File: config.mk
export PLATFORM = ihp-sg13g2
export DESIGN_NAME = mem_bus_arbiter
export DESIGN_NICKNAME = d
export VERILOG_FILES = /design/src/rtl/mem_bus_arbiter.sv
export SDC_FILE = /design/constraint.sdc
export NUM_CORES = 1
export LEC_CHECK = 0
export BUFFER_PORTS_ARGS = -buffer_cell sg13g2_buf_4
export CAP_MARGIN = 15
export CORE_AREA = 20 20 318 321
export DETAILED_ROUTE_END_ITERATION = 16
export DIE_AREA = 0 0 338 341
export GPL_ROUTABILITY_DRIVEN = 0
export SETUP_SLACK_MARGIN = 0.1
export SYNTH_ARGS = -nofsm -noshare
export SYNTH_HDL_FRONTEND = slang
export SYNTH_SLANG_ARGS = --single-unit
File: constraint.sdc
create_clock -name clk -period 1.5 [get_ports clk]
set_input_delay 0.15 -clock clk [delete_from_list [all_inputs] [get_ports clk]]
set_output_delay 0.15 -clock clk [all_outputs]
set_load 0.05 [all_outputs]
File: src/rtl/mem_bus_arbiter.sv
// mem_bus_arbiter
//   Shares one pulse-protocol memory bus between the fetch port (F) and the
//   mem-stage port (M). Each port has a one-entry pending slot; grants are
//   round-robin, one transaction is in flight at a time, and the response is
//   routed back to the owner. A watchdog ends transactions that never get a
//   bus response and reports the expiry on a sticky error flag.
//
// Ports
//   clk, rst                         clock (posedge) / synchronous active-high reset
//   f_request_enable .. f_wstrb      fetch request pulse and its payload
//   f_response_enable, f_data        fetch response pulse and data
//   m_request_enable .. m_data       same set for the mem stage
//   bus_request_enable .. bus_wstrb  downstream request pulse and payload
//   bus_response_enable, bus_data    downstream response pulse and data
//   grant_id                         owner of the in-flight transaction (0=F, 1=M)
//   busy                             high while a transaction is in flight
//   timeout_error                    sticky watchdog-expiry flag, cleared by rst
//
// Mode encoding: 0 = read, 1 = write.

module mem_bus_arbiter #(
   parameter int unsigned TIMEOUT_CYCLES = 4096,
   parameter logic [31:0] TIMEOUT_DATA   = 32'hDEADBEEF
) (
   input  logic        clk,
   input  logic        rst,
   input  logic        f_request_enable,
   input  logic        f_mode,
   input  logic [31:0] f_addr,
   input  logic [31:0] f_wdata,
   input  logic [3:0]  f_wstrb,
   output logic        f_response_enable,
   output logic [31:0] f_data,
   input  logic        m_request_enable,
   input  logic        m_mode,
   input  logic [31:0] m_addr,
   input  logic [31:0] m_wdata,
   input  logic [3:0]  m_wstrb,
   output logic        m_response_enable,
   output logic [31:0] m_data,
   output logic        bus_request_enable,
   output logic        bus_mode,
   output logic [31:0] bus_addr,
   output logic [31:0] bus_wdata,
   output logic [3:0]  bus_wstrb,
   input  logic        bus_response_enable,
   input  logic [31:0] bus_data,
   output logic        grant_id,
   output logic        busy,
   output logic        timeout_error
);

   typedef struct packed {
      logic        mode;
      logic [31:0] addr;
      logic [31:0] wdata;
      logic [3:0]  wstrb;
   } req_t;

   typedef enum logic {
      S_IDLE,
      S_WAIT
   } state_t;

   localparam bit          WDOG_EN     = (TIMEOUT_CYCLES != 0);
   localparam logic [15:0] TIMEOUT_LIM = 16'(TIMEOUT_CYCLES);

   state_t      state_q, state_d;
   logic        f_pend_q, f_pend_d;
   logic        m_pend_q, m_pend_d;
   req_t        f_slot_q, f_slot_d;
   req_t        m_slot_q, m_slot_d;
   logic        last_grant_q, last_grant_d;
   logic [15:0] cnt_q, cnt_d;
   logic        bus_req_q, bus_req_d;
   req_t        bus_q, bus_d;
   logic        f_resp_q, f_resp_d;
   logic [31:0] f_data_q, f_data_d;
   logic        m_resp_q, m_resp_d;
   logic [31:0] m_data_q, m_data_d;
   logic        tmo_q, tmo_d;

   logic        sel_m;
   logic [15:0] cnt_inc;
   logic        done;
   logic [31:0] done_data;

   always_ff @(posedge clk) begin
      if (rst) begin
         state_q      <= S_IDLE;
         f_pend_q     <= 1'b0;
         m_pend_q     <= 1'b0;
         f_slot_q     <= '0;
         m_slot_q     <= '0;
         last_grant_q <= 1'b0;
         cnt_q        <= '0;
         bus_req_q    <= 1'b0;
         bus_q        <= '0;
         f_resp_q     <= 1'b0;
         f_data_q     <= '0;
         m_resp_q     <= 1'b0;
         m_data_q     <= '0;
         tmo_q        <= 1'b0;
      end else begin
         state_q      <= state_d;
         f_pend_q     <= f_pend_d;
         m_pend_q     <= m_pend_d;
         f_slot_q     <= f_slot_d;
         m_slot_q     <= m_slot_d;
         last_grant_q <= last_grant_d;
         cnt_q        <= cnt_d;
         bus_req_q    <= bus_req_d;
         bus_q        <= bus_d;
         f_resp_q     <= f_resp_d;
         f_data_q     <= f_data_d;
         m_resp_q     <= m_resp_d;
         m_data_q     <= m_data_d;
         tmo_q        <= tmo_d;
      end
   end

   always_comb begin
      state_d      = state_q;
      f_pend_d     = f_pend_q;
      m_pend_d     = m_pend_q;
      f_slot_d     = f_slot_q;
      m_slot_d     = m_slot_q;
      last_grant_d = last_grant_q;
      cnt_d        = cnt_q;
      bus_req_d    = 1'b0;
      bus_d        = bus_q;
      f_resp_d     = 1'b0;
      f_data_d     = f_data_q;
      m_resp_d     = 1'b0;
      m_data_d     = m_data_q;
      tmo_d        = tmo_q;
      sel_m        = 1'b0;
      cnt_inc      = (cnt_q == 16'hFFFF) ? cnt_q : cnt_q + 16'd1;
      done         = 1'b0;
      done_data    = '0;

      // A slot stays pending until its response is pulsed, so a request is
      // accepted exactly when the slot is empty; this also admits a new
      // request in the cycle the previous response pulse is visible.
      if (f_request_enable && !f_pend_q) begin
         f_pend_d = 1'b1;
         f_slot_d = '{mode: f_mode, addr: f_addr, wdata: f_wdata, wstrb: f_wstrb};
      end
      if (m_request_enable && !m_pend_q) begin
         m_pend_d = 1'b1;
         m_slot_d = '{mode: m_mode, addr: m_addr, wdata: m_wdata, wstrb: m_wstrb};
      end

      case (state_q)
         S_IDLE: begin
            if (f_pend_q || m_pend_q) begin
               // M wins when it is alone or when F was granted last.
               sel_m        = m_pend_q && (!f_pend_q || !last_grant_q);
               bus_d        = sel_m ? m_slot_q : f_slot_q;
               bus_req_d    = 1'b1;
               last_grant_d = sel_m;
               cnt_d        = '0;
               state_d      = S_WAIT;
            end
         end
         S_WAIT: begin
            cnt_d = cnt_inc;
            if (bus_response_enable) begin
               done      = 1'b1;
               done_data = bus_data;
            end else if (WDOG_EN && (cnt_inc == TIMEOUT_LIM)) begin
               done      = 1'b1;
               done_data = TIMEOUT_DATA;
               tmo_d     = 1'b1;
            end
            if (done) begin
               if (last_grant_q) begin
                  m_data_d = done_data;
                  m_resp_d = 1'b1;
                  m_pend_d = 1'b0;
               end else begin
                  f_data_d = done_data;
                  f_resp_d = 1'b1;
                  f_pend_d = 1'b0;
               end
               state_d = S_IDLE;
            end
         end
         default: state_d = S_IDLE;
      endcase
   end

   assign f_response_enable  = f_resp_q;
   assign f_data             = f_data_q;
   assign m_response_enable  = m_resp_q;
   assign m_data             = m_data_q;
   assign bus_request_enable = bus_req_q;
   assign bus_mode           = bus_q.mode;
   assign bus_addr           = bus_q.addr;
   assign bus_wdata          = bus_q.wdata;
   assign bus_wstrb          = bus_q.wstrb;
   assign grant_id           = last_grant_q;
   assign busy               = (state_q == S_WAIT);
   assign timeout_error      = tmo_q;

endmodule

# Word-level counts from Yosys, hierarchy flattened
# Cells that the tools add are included.
# totals
inputBits	175
register_bits	295
output_inout_bits	139
wordCells	67
# classes
mux	22
eq_ne	3
bitwise	4
n_reduce_logical	14
addsub	1
# ops
op	count
2-to-1 mux 69 bit	1
2-to-1 mux 32 bit	2
2-to-1 mux 16 bit	2
one-hot mux 16 bit (2 select lines)	1
adder 16 x 1 -> 16 bit, second input constant	1
== test 16 x 13 -> 1 bit, second input constant	1
== test 16 bit, second input constant	1
2-to-1 mux 1 bit	15
AND reduction 3 bit	3
inverter 1 bit	4
logical AND 1 bit	3
zero test 1 bit	3
OR reduction 3 bit	1
logical OR 1 bit	2
!= test 2 bit, second input constant	1
one-hot mux 1 bit (2 select lines)	1
AND reduction 2 bit	1
OR reduction 2 bit	1

# Logic depth before layout (Yosys ltp)
# Gate-level depths: netlist of the first run.
# logic_depth
depth_word	8
ltp_mapped	8
ltp_nobuf	4

# Worst setup path after synthesis of the first run
# No wires, ideal clock.
# synth_path
kind	reg2reg
from	reg state_q, in the netlist busy
to	reg m_data_q[18], in the netlist m_data[18]
stages_incl_launch_ff	9
path_slack_ns	0.214
path_buffers	5
t_required_ns	1.376
setup_time_ns	0.124
arrival_ns	1.161
path_cell_list	dfrbpq_1 > buf_2 > buf_2 > and2_1 > buf_2 > buf_2 > buf_1 > o21ai_1 > a21oi_1
# synth_between
elab_chain_cells	1
# synth_rtl
item	line	source
from (decl)	68	state_t state_q, state_d;
from (signal assigned)	105	state_q <= state_d;
AND reduction 3 bit (no line)	--	
to (signal assigned)	117	m_data_q <= m_data_d;
to (decl)	80	logic [31:0] m_data_q, m_data_d;
# Every way passes these cells.
# A chain may end at the register's enable or synchronous reset.

# Final worst setup path of the first run
# layout_path
from	reg cnt_q[2]
to	reg m_data_q[16], in the netlist m_data[16]
# layout_between
elab_chain_cells	7
word_cells_on_any_way	10
cone_classes	add/sub (1); eq/ne (2); mux (6); reduce/logical (1)
# layout_rtl
item	line	source
from (decl)	74	logic [15:0] cnt_q, cnt_d;
from (signal assigned)	111	cnt_q <= cnt_d;
adder 16 x 1 -> 16 bit / == test 16 bit (equally long branches)	138	cnt_inc = (cnt_q == 16'hFFFF) ? cnt_q : cnt_q + 16'd1;
2-to-1 mux 16 bit (*)	138	
== test 16 x 13 -> 1 bit (*)	171	end else if (WDOG_EN && (cnt_inc == TIMEOUT_LIM)) begin
2-to-1 mux 1 bit	171	
2-to-1 mux 1 bit	168	if (bus_response_enable) begin
2-to-1 mux 1 bit	154	case (state_q)
AND reduction 3 bit (no line)	--	
# Mark *: on every way between the ends. The rest lies on a longest branch, timed or not. The select of a mux whose other input is x is not followed.

==> summary.md, run 1 <==
| Metric | Value |
|---|---|
| Cell Int Power | `around 18 mW` |
| Clock latency on the worst-skew pair | `0.27 ns` |
| Final Critical Period | `between 1 and 1.5 ns` |
| Synth area leaders | `dfrbpq_1 55%, a21oi_1 12%, nand2_1 8.3%, nor3_1 5.0%, and3_1 3.7%` |
| Post-Synthesis Cells | `about 1.7k` |
| Sw Share | `21.4%` |
| Starting Density | `a little under a third` |
| First-pass GRT wire length | `between 100 and 150 mm` |
| Final setup viols | `0` |
| Number of library cell types mapped by synthesis | `31` |
| R2R setup slack | `between 0.15 and 0.2 ns` |
| Max incr delay on CP | `around 0.21 ns` |
| Critical Path End | `m_data[16]$_SDFFE_PP0P_` |
| Fin Setup TNS | `0 ns` |
| Critical path's most frequent cell | `buf_2` |
| RSZ-0062 raised after global routing | `no` |
| Ys Warns | `1` |
| Max-cap viol count | `0` |
| Combinational power share | `15.1%` |
| Post-synthesis sequential area ratio | `54.8%` |
| VDD IR max | `8.84 mV` |
| Clock group share of total power | `between 30% and 40%` |
| CP cell instances | `nand4_1, nor4_2, buf_2, nand2_2, buf_8, buf_2, a21oi_1` |
| CP arrival | `between 1 and 1.5 ns` |
| PD cells | `610 nW/um^2` |
| WS Path Type | `reg2reg` |
| DP Area | `between 30000 and 40000 um^2` |
| TritonRoute pass-1 iters | `5` |
| DRC Markers | `0` |
| F_max | `between 700 and 800 MHz` |
| HPWL after detailed placement | `55.1 mm` |
| DIE AREA | `roughly 120000 um^2` |
| Final hold viol count | `0` |
| Share of layout cells above drive strength 1 | `18.2%` |
| Critical Path End Type | `flip-flop` |
| Grt total ovfl | `0` |
| Initial detailed-routing violation count | `between 600 and 700` |
| Root Driver | `buf_16` |
| Crit-path slowest cell | `dfrbpq_1` |
| Clock-pin slew on the worst setup and hold paths | `0.02 ns` |
| Metal4 WL | `between 1 and 1.5 mm` |
| Final worst-path cycle share | `86.8%` |
| Antenna cells | `0` |
| H-Tree Depth | `3` |
| IO Port Bufs | `around 310` |
| Max Root-Sink Buffers | `3` |
| Total leakage power | `3430 nW` |
| Wire per inst | `roughly 27 um` |
| Cell taking the most area after synthesis | `dfrbpq_1` |
| DR WL Metal3 | `30.3 mm` |
| Worst R2R End | `m_data[16]$_SDFFE_PP0P_` |
| Sw Pwr | `4.78 mW` |
| Slew HR | `a little over four fifths` |
| Nets@finish | `2639` |
| Worst path required time | `around 1.6 ns` |
| Routed Antenna Nets | `0` |
| Total CTS buffers | `46` |
| Vias/cell | `between 5 and 6` |
| CTS tree | `done` |
| Synthesized flop and latch total | `295` |
| Max-slew violations | `0` |
| GRT Util Overall | `7.56%` |
| Crit path launch type | `flip-flop` |
| Skew final | `around 0.007 ns` |
| I/O pin cnt | `314` |
| # rows | `approximately 80` |
| CTS Sinks | `slightly below 300` |
| Worst r2r path cells | `7` |
| Avg Inst Size Synth | `15.6 um^2` |
| Metal2 wire length | `35.8 mm` |
| Vias | `13.5k` |
| Type of the most critical hold path | `in2reg` |
| Largest net degree at the start of global routing | `9` |
| Reg-to-reg startpoint | `cnt_q[2]$_SDFFE_PP0P_` |
| Tapcells | `0` |
| Syn-to-layout area delta | `38.6%` |
| Status | `completed` |
| Die Wd | `around 340 um` |
| Worst Tran Pin Value | `approximately 0.39 ns` |
| Max-fanout violation count | `0` |
| Seq pwr share | `a little over half` |
| Final wirelength | `around 68 mm` |
| Mapped cell area | `approximately 26000 um^2` |
| Critical Path Fanout Max | `8` |
| Crit path from | `cnt_q[2]$_SDFFE_PP0P_` |
| Fin area | `approximately 37000 um^2` |
| Share of the synthesized area in the top cell type | `54.8%` |
| Vias in the first global route | `14.1k` |
| Core area | `~90000 um^2` |
| Die height | `roughly 340 um` |
| Antenna violations before repair | `0` |
## placed cells by master, fill, tap and decap left out, types with 5 or more instances in the layout
cell type and instances:
a21oi_1 337, a21oi_2 10, a22oi_1 5, and2_1 13
and3_1 76, buf_1 195, buf_16 49, buf_2 34
buf_4 325, buf_8 14, dfrbpq_1 292, dlygate4sd3_1 18
inv_1 78, nand2_1 299, nand2_2 7, nand4_1 6
nor2_1 127, nor2b_1 34, nor3_1 144, nor4_1 8
o21ai_1 73, tiehi 295
## final cells by class
cell class	count	area (um^2)
timing repair buffer	586	7070
clock inverter	1	5.44
clock buffer	49	2220
multi-input combinational	1163	10300
sequential	295	14500
tie	295	2140
fill	5400	51200
inverter	77	419
## how the worst min path moves through the flow
stage / from / end / slack (ns) / depth (start not counted)
after global routing: m_wdata[10] / m_slot_q[14]$_SDFFE_PP0P_ / 0.002 / 3
after CTS: f_wdata[11] / f_slot_q[15]$_SDFFE_PP0P_ / 0.0008 / 3
after global placement: m_slot_q[39]$_SDFFE_PP0P_ / m_slot_q[39]$_SDFFE_PP0P_ / 0.28 / 2
after detailed placement: f_slot_q[7]$_SDFFE_PP0P_ / f_slot_q[7]$_SDFFE_PP0P_ / 0.29 / 2
final: bus_data[29] / m_data[29]$_SDFFE_PP0P_ / 0.05 / 3
after floorplan: bus_data[14] / f_data[14]$_SDFFE_PP0P_ / 0.26 / 2
## cell usage after synthesis, drive strengths merged
| cell type | n |
|---|---|
| a21o | 2 |
| nand2 | 306 |
| nand2b | 2 |
| a21oi | 347 |
| and3 | 76 |
| nand3b | 2 |
| nand3 | 3 |
| o21ai | 73 |
| nor4 | 10 |
| nor3 | 146 |
| inv | 77 |
| nor2 | 128 |
| a22oi | 5 |
| nand4 | 6 |
| nor2b | 35 |
| dfrbpq | 295 |
| a221oi | 3 |
| buf | 159 |
| or4 | 1 |
| and2 | 13 |
| or3 | 1 |
| and4 | 3 |
| or2 | 1 |
| tiehi | 1 |
## layer usage
metal,global-route usage (%),vias to the layer above,part of all wire [%]
Metal5,0,-,0.010
Metal4,0.193,4,2.2
Metal3,12.2,227,45
Metal2,18.4,6068,53
Metal1,-,7155,-
## cells by family after synthesis
kind of cell,after synthesis,share of synthesized area (%)
compound gates,430,15.1
buf+inv,236,6.38
flops,295,54.8
other cells,1,0.0275
simple gates,733,23.7
## power by group through the flow
stage               Combinational [mW]  Sequential, mW  Clock (mW)
global placement                  3.31            11.8           0
detailed placement                3.35            11.8           0
floorplan                         1.26            12.4           0
finish                            3.38            11.7        7.21
CTS                               3.39            11.7        7.30
global route                      3.68            11.8        7.60
## registers in the layout, summed over array words and instances, names as in the netlist, 4 cells and up
register and cells:
bus_wdata 32, cnt_q 16, m_data 32, m_slot_q 69
bus_wstrb 4, bus_addr 32, f_data 32, f_slot_q 69
## stage by stage
stage | power [mW] | hold WS (ns) | utilization, % | std cells | setup slack [ns]
6_report | 22.3 | 0.0533 | 41.7 | 2466 | 0.198
5_1_grt | 23.1 | 0.00154 | 41.7 | 2466 | 0.0962
4_1_cts | 22.4 | 0.000802 | 41.6 | 2458 | 0.102
3_5_place_dp | 15.2 | 0.289 | 38.7 | 2391 | 0.0594
3_3_place_gp | 15.1 | 0.282 | 38.7 | 2390 | 0.137
2_1_floorplan | 13.6 | 0.256 | - | 1989 | 0.214
## repair_timing
action / CTS / global route
setup buffers: 0 / 7
setup endpoints to repair: 6 / 74
endpoints found under the hold margin: 17 / 1
resized for setup: 1 / 14
hold buffers: 17 / 1
pin swaps: 0 / 1
## critical path, delay by kind of cell, from the launching register on
kind | cells | cell delay, ns
compound gates | 1 | 0.08
buf+inv | 3 | 0.38
flops | 1 | 0.21
simple gates | 3 | 0.48
Note: power is estimated with default switching activity, not from simulation.
==> inputs of run 2 (changes only) <==
--- a/config.mk
+++ b/config.mk
@@ -11,6 +11,7 @@
 export DETAILED_ROUTE_END_ITERATION = 16
 export DIE_AREA = 0 0 338 341
 export GPL_ROUTABILITY_DRIVEN = 0
+export PLACE_DENSITY = 0.49
 export SETUP_SLACK_MARGIN = 0.1
 export SYNTH_ARGS = -nofsm -noshare
 export SYNTH_HDL_FRONTEND = slang
==> constraint.sdc (replaced) <==
create_clock -name clk -period 1.5 [get_ports clk]
set_input_delay 0.375 -clock clk [delete_from_list [all_inputs] [get_ports clk]]
set_output_delay 0.375 -clock clk [all_outputs]
set_load 0.05 [all_outputs]
==> summary.md, run 2 (synthesized netlist as in run 1, its figures left out) <==
| Metric | Value |
|---|---|
| Sw Pwr | `~4.7 mW` |
| GRT Util Overall | `under 10%` |
| Reg-to-reg startpoint | `cnt_q[0]$_SDFFE_PP0P_` |
| Slew HR | `between 80% and 90%` |
| Critical path's top delay family | `simple AND/OR/NAND/NOR gates` |
| VDD IR max | `roughly 32 mV` |
| Final Power | `22.3 mW` |
| Skew final | `0.00609 ns` |
| Register Area | `14500 um^2` |
| Tapcells | `0` |
| Die height | `between 300 and 400 um` |
| Worst r2r path cells | `7` |
| Vias | `between 10k and 15k` |
| Status | `completed` |
| Hold endpoint | `m_slot_q[42]$_SDFFE_PP0P_` |
| Fin Setup TNS | `0 ns` |
| Critical Path End Type | `flip-flop` |
| Total leakage power | `3410 nW` |
| Core area | `87700 um^2` |
| Total CTS buffers | `46` |
| Antenna violations before repair | `0` |
| PD cells | `roughly 600 nW/um^2` |
| CP arrival | `~1.5 ns` |
| Sw Share | `between 20% and 30%` |
| Metal4 WL | `approximately 850 um` |
| Critical Path Fanout Max | `7` |
| Type of the most critical hold path | `in2reg` |
| # rows | `78` |
| Crit-path slowest cell | `nor4_1` |
| HPWL after detailed placement | `roughly 56 mm` |
| Vias/cell | `roughly 5.4` |
| Combinational power share | `between 10 and 15%` |
| Max-cap viol count | `0` |
| IO Port Bufs | `313` |
| CTS tree | `done` |
| Fin area | `between 30000 and 40000 um^2` |
| Root Driver | `buf_16` |
| H-Tree Depth | `3` |
| Largest net degree at the start of global routing | `9` |
| Max incr delay on CP | `0.29 ns` |
| Max Root-Sink Buffers | `3` |
| Worst hold slack | `around 0.27 ns` |
| Most frequent cells in the layout | `337 x a21oi_1, 321 x buf_4, 300 x nand2_1, 295 x tiehi, 294 x dfrbpq_1` |
| Cell Int Power | `between 15 and 20 mW` |
| Vias in the first global route | `approximately 14k` |
| Wire per inst | `27.8 um` |
| Final Critical Period | `roughly 1.3 ns` |
| Share of layout cells above drive strength 1 | `a little under a fifth` |
| Final worst-path cycle share | `86.8%` |
| CTS Sinks | `295` |
| Clock-pin slew on the worst setup and hold paths | `around 0.020 ns` |
| Max-slew violations | `0` |
| WS Path Type | `reg2reg` |
| Worst Tran Pin Value | `0.358 ns` |
| Buf/Inv on CP | `3` |
| Hold_sp | `m_addr[6]` |
| Antenna cells | `0` |
| Clock latency on the worst-skew pair | `0.27 ns` |
| Crit path launch type | `flip-flop` |
| Grt total ovfl | `0` |
| Syn-to-layout area delta | `37.6%` |
| RSZ-0062 raised after global routing | `yes` |
| Worst R2R End | `cnt_q[11]$_SDFFE_PP0P_` |
| DIE AREA | `about 120000 um^2` |
| TritonRoute pass-1 iters | `4` |
| Metal2 wire length | `35.4 mm` |
| Top flop regs | `f_slot_q (69), m_slot_q (69)` |
| R2R setup slack | `about 0.20 ns` |
| I/O pin cnt | `approximately 310` |
| Starting Density | `a little under a third` |
| Final wirelength | `between 60 and 70 mm` |
| Most common cell after layout, fill and taps aside | `a21oi_1` |
| Die Wd | `roughly 340 um` |
| CP cell instances | `nand4_1, buf_2, buf_1, buf_1, nor4_1, and4_1, nor4_1` |
| Routed Antenna Nets | `0` |
| Final hold viol count | `0` |
| Seq pwr share | `52.7%` |
| Area of the multi-input gates | `approximately 10000 um^2` |
| Worst path required time | `roughly 1.7 ns` |
| Hold Path Depth | `3` |
| Fillers | `approximately 5.6k` |
| DRC Markers | `0` |
| Clock group share of total power | `between 30% and 40%` |
| Fin cells | `about 2.5k` |
| F_max | `about 770 MHz` |
| Initial detailed-routing violation count | `around 440` |
| DR WL Metal3 | `approximately 32 mm` |
| First-pass GRT wire length | `102 mm` |
| DP Area | `34000 um^2` |
| Nets@finish | `2627` |
| Final setup viols | `0` |
| Max-fanout violation count | `0` |
| Cell total after placement | `approximately 2.4k` |
==> run 2: cell types whose count changed in the layout (fill, tap and decap cells not counted), moves of 2 or more <==
cell / previous run / this run
dlygate4sd3_1: 18 / 0
buf_1: 195 / 197
dfrbpq_2: 3 / 1
buf_4: 325 / 321
dfrbpq_1: 292 / 294
buf_2: 34 / 42
==> run 2: area by class of cell <==
class	count	share of cell area [%]
multi-input cells	1163	28.2
tie cells	295	5.90
clock inverters	1	0.0150
flip-flops and latches	295	39.8
repair buffers	574	18.7
inverters	77	1.15
clock buffers	49	6.13
==> run 2: power by group through the flow <==
stage | sequential, mW | combinational, mW | clock [mW]
5_1_grt | 11.8 | 3.65 | 7.64
4_1_cts | 11.7 | 3.37 | 7.34
3_3_place_gp | 11.8 | 3.35 | 0
2_1_floorplan | 12.4 | 1.26 | 0
6_report | 11.7 | 3.32 | 7.20
3_5_place_dp | 11.8 | 3.36 | 0
==> run 2: per-stage QoR <==
stage	utilization [%]	setup slack, ns
2_1_floorplan	-	0.214
3_3_place_gp	38.8	0.173
3_5_place_dp	38.8	0.159
4_1_cts	41.3	0.134
5_1_grt	41.4	0.0745
6_report	41.4	0.198
==> run 2: tightest hold or removal path, delay by kind of cell <==
family          cells  cell delay [ns]
buf+inv             1             0.06
compound gates      1             0.05
simple gates        1             0.03
==> run 2: metal layers <==
metal   part of all wire, %  GRT usage, %  vias to the layer above
Metal5                    0             0                        -
Metal4                  1.2       0.00364                        0
Metal3                   47          13.0                      109
Metal2                   52          17.8                     5881
Metal1                    -             -                     7140
==> run 2: how the worst max path moves through the flow <==
stage | from | to | slack, ns | depth (start not counted)
2_1_floorplan | busy$_SDFF_PP0_ | m_data[18]$_SDFFE_PP0P_ | 0.21 | 8
3_3_place_gp | grant_id$_SDFFE_PP0P_ | bus_wdata[15]$_SDFFE_PP0P_ | 0.17 | 7
3_5_place_dp | cnt_q[0]$_SDFFE_PP0P_ | m_data[8]$_SDFFE_PP0P_ | 0.16 | 5
4_1_cts | cnt_q[0]$_SDFFE_PP0P_ | f_data[25]$_SDFFE_PP0P_ | 0.13 | 6
5_1_grt | cnt_q[0]$_SDFFE_PP0P_ | f_response_enable$_SDFF_PP0_ | 0.07 | 7
6_report | cnt_q[0]$_SDFFE_PP0P_ | cnt_q[11]$_SDFFE_PP0P_ | 0.20 | 7
==> run 2: repair_timing <==
item | CTS | global route
gates resized for setup | 0 | 6
hold buffers | 0 | 0
setup endpoints to repair | 0 | 73
setup buffers | 0 | 3
==> inputs of run 3 (changes only) <==
--- a/config.mk
+++ b/config.mk
@@ -7,11 +7,11 @@
 export LEC_CHECK = 0
 export BUFFER_PORTS_ARGS = -buffer_cell sg13g2_buf_4
 export CAP_MARGIN = 15
-export CORE_AREA = 20 20 318 321
+export CORE_AREA = 20 20 296 299
 export DETAILED_ROUTE_END_ITERATION = 16
-export DIE_AREA = 0 0 338 341
+export DIE_AREA = 0 0 316 319
 export GPL_ROUTABILITY_DRIVEN = 0
-export PLACE_DENSITY = 0.49
+export PLACE_DENSITY = 0.55
 export SETUP_SLACK_MARGIN = 0.1
 export SYNTH_ARGS = -nofsm -noshare
 export SYNTH_HDL_FRONTEND = slang
==> summary.md, run 3 (synthesized netlist as in run 1, its figures left out) <==
| Metric | Value |
|---|---|
| Slew HR | `between 80 and 90%` |
| H-Tree Depth | `3` |
| First-pass GRT wire length | `98.5 mm` |
| Fin Setup TNS | `0 ns` |
| Final setup viols | `0` |
| Clock-pin slew on the worst setup and hold paths | `about 0.030 ns` |
| Fin area | `about 36000 um^2` |
| Clock group share of total power | `~30%` |
| Syn-to-layout area delta | `37.1%` |
| Worst Tran Pin Value | `between 0.3 and 0.4 ns` |
| Max-slew violations | `0` |
| Clock latency on the worst-skew pair | `around 0.32 ns` |
| # rows | `73` |
| Most common cell after layout, fill and taps aside | `a21oi_1` |
| Final hold viol count | `0` |
| Top flop regs | `f_slot_q (69), m_slot_q (69)` |
| Starting Density | `a little over a third` |
| Root Driver | `buf_8` |
| RSZ-0062 raised after global routing | `no` |
| WS Path Type | `reg2out` |
| Total CTS buffers | `46` |
| Post-cts hold buffer count | `0` |
| Core area | `roughly 76000 um^2` |
| Max-fanout violation count | `0` |
| CP arrival | `0.92 ns` |
| Type of the most critical hold path | `in2reg` |
| Vias | `13.2k` |
| Skew final | `~0.0048 ns` |
| Nets@finish | `approximately 2.6k` |
| Most frequent cells in the layout | `337 x a21oi_1, 323 x buf_4, 301 x nand2_1, 295 x dfrbpq_1, 295 x tiehi` |
| Combinational power share | `15.3%` |
| IO Port Bufs | `between 300 and 400` |
| Fillers | `roughly 4.6k` |
| GRT Util Overall | `8.32%` |
| Max-cap viol count | `0` |
| Wire per inst | `26.5 um` |
| Largest net degree at the start of global routing | `9` |
| Final WS setup | `0.207 ns` |
| Crit path launch type | `flip-flop` |
| Critical Path End Type | `primary output` |
| Seq pwr share | `between 50 and 60%` |
| HPWL after detailed placement | `53.6 mm` |
| Vias in the first global route | `approximately 14k` |
| Grt total ovfl | `0` |
| CTS tree | `done` |
| Vias/cell | `5.36` |
| Sw Pwr | `between 4 and 5 mW` |
| PD cells | `about 600 nW/um^2` |
| DRC Markers | `0` |
| Die Wd | `about 320 um` |
| Antenna violations before repair | `0` |
| Initial detailed-routing violation count | `about 590` |
| Max Root-Sink Buffers | `3` |
| R2R setup slack | `0.21 ns` |
| Final Power | `~22 mW` |
| Share of layout cells above drive strength 1 | `18.0%` |
| I/O pin cnt | `314` |
| Antenna cells | `0` |
| Place WS | `roughly 0.16 ns` |
| Total leakage power | `~2700 nW` |
| Critical Path Fanout Max | `8` |
| CTS Sinks | `295` |
| VDD IR max | `~21 mV` |
| Sw Share | `a little over a fifth` |
| Final wirelength | `65.2 mm` |
| Tapcells | `0` |
| TritonRoute pass-1 iters | `4` |
| DP Area | `roughly 34000 um^2` |
| Status | `completed` |
| Final worst-path cycle share | `around 86%` |
| Core Util, Final | `between 40% and 50%` |
| Routed Antenna Nets | `0` |
| Cell Int Power | `between 15 and 20 mW` |
| Die height | `around 320 um` |
| Final Critical Period | `between 1 and 1.5 ns` |
| F_max | `approximately 770 MHz` |
| DIE AREA | `101000 um^2` |
| Worst path required time | `1.12 ns` |
## run 3: cell types whose count changed in the layout (fill, tap and decap cells not counted), moves of 2 or more
cell	before	now
buf_8	14	25
buf_16	49	40
buf_2	42	34
buf_1	197	206
buf_4	321	323
## run 3: stage by stage
step | hold WS, ns | cells
after CTS | 0.182 | 2453
after global placement | 0.283 | 2403
final | 0.222 | 2459
after detailed placement | 0.285 | 2403
after global routing | 0.178 | 2459
after floorplan | 0.277 | 1989
## run 3: worst paths after layout
path | startpoint | endpoint | cells after the start
min | f_wstrb[1] | f_slot_q[1]$_SDFFE_PP0P_ | 3
min reg2reg | f_slot_q[0]$_SDFFE_PP0P_ | f_slot_q[0]$_SDFFE_PP0P_ | 2
max reg2reg | cnt_q[0]$_SDFFE_PP0P_ | m_data[14]$_SDFFE_PP0P_ | 6
max | grant_id$_SDFFE_PP0P_ | grant_id | 2
## run 3: area by class of cell
cell class,count,area (um^2),area share [%]
repair buffers,579,6870,19.0
clock inverters,1,5.44,0.0151
inverters,77,419,1.16
multi-input cells,1163,10200,28.3
tie cells,295,2140,5.92
flip-flops and latches,295,14500,40.0
clock buffers,49,2030,5.60
## run 3: layer usage
layer   part of all wire (%)  wire length (um)  up-vias  GRT usage (%)
Metal4                   1.1               685        0              0
Metal2                    53             34500     5882           19.7
Metal1                     -                 -     7150              -
Metal3                    46             30000      137           14.1
Metal5                     0                 0        -              0
## run 3: critical path: stages (launching register included)
cell      delay, ns
dfrbpq_1       0.28
buf_1          0.16
buf_4          0.16
## run 3: repair_timing
action,in CTS,in global routing
setup buffers,0,6
endpoints found under the setup margin,0,41
gates resized for setup,0,6
## run 3: power groups by stage
stage / Clock, mW / Sequential (mW) / Combinational (mW)
floorplan: 0 / 12.4 / 1.26
finish: 6.71 / 11.7 / 3.32
CTS: 6.80 / 11.7 / 3.36
global route: 7.09 / 11.8 / 3.64
detailed placement: 0 / 11.8 / 3.35
global placement: 0 / 11.8 / 3.33
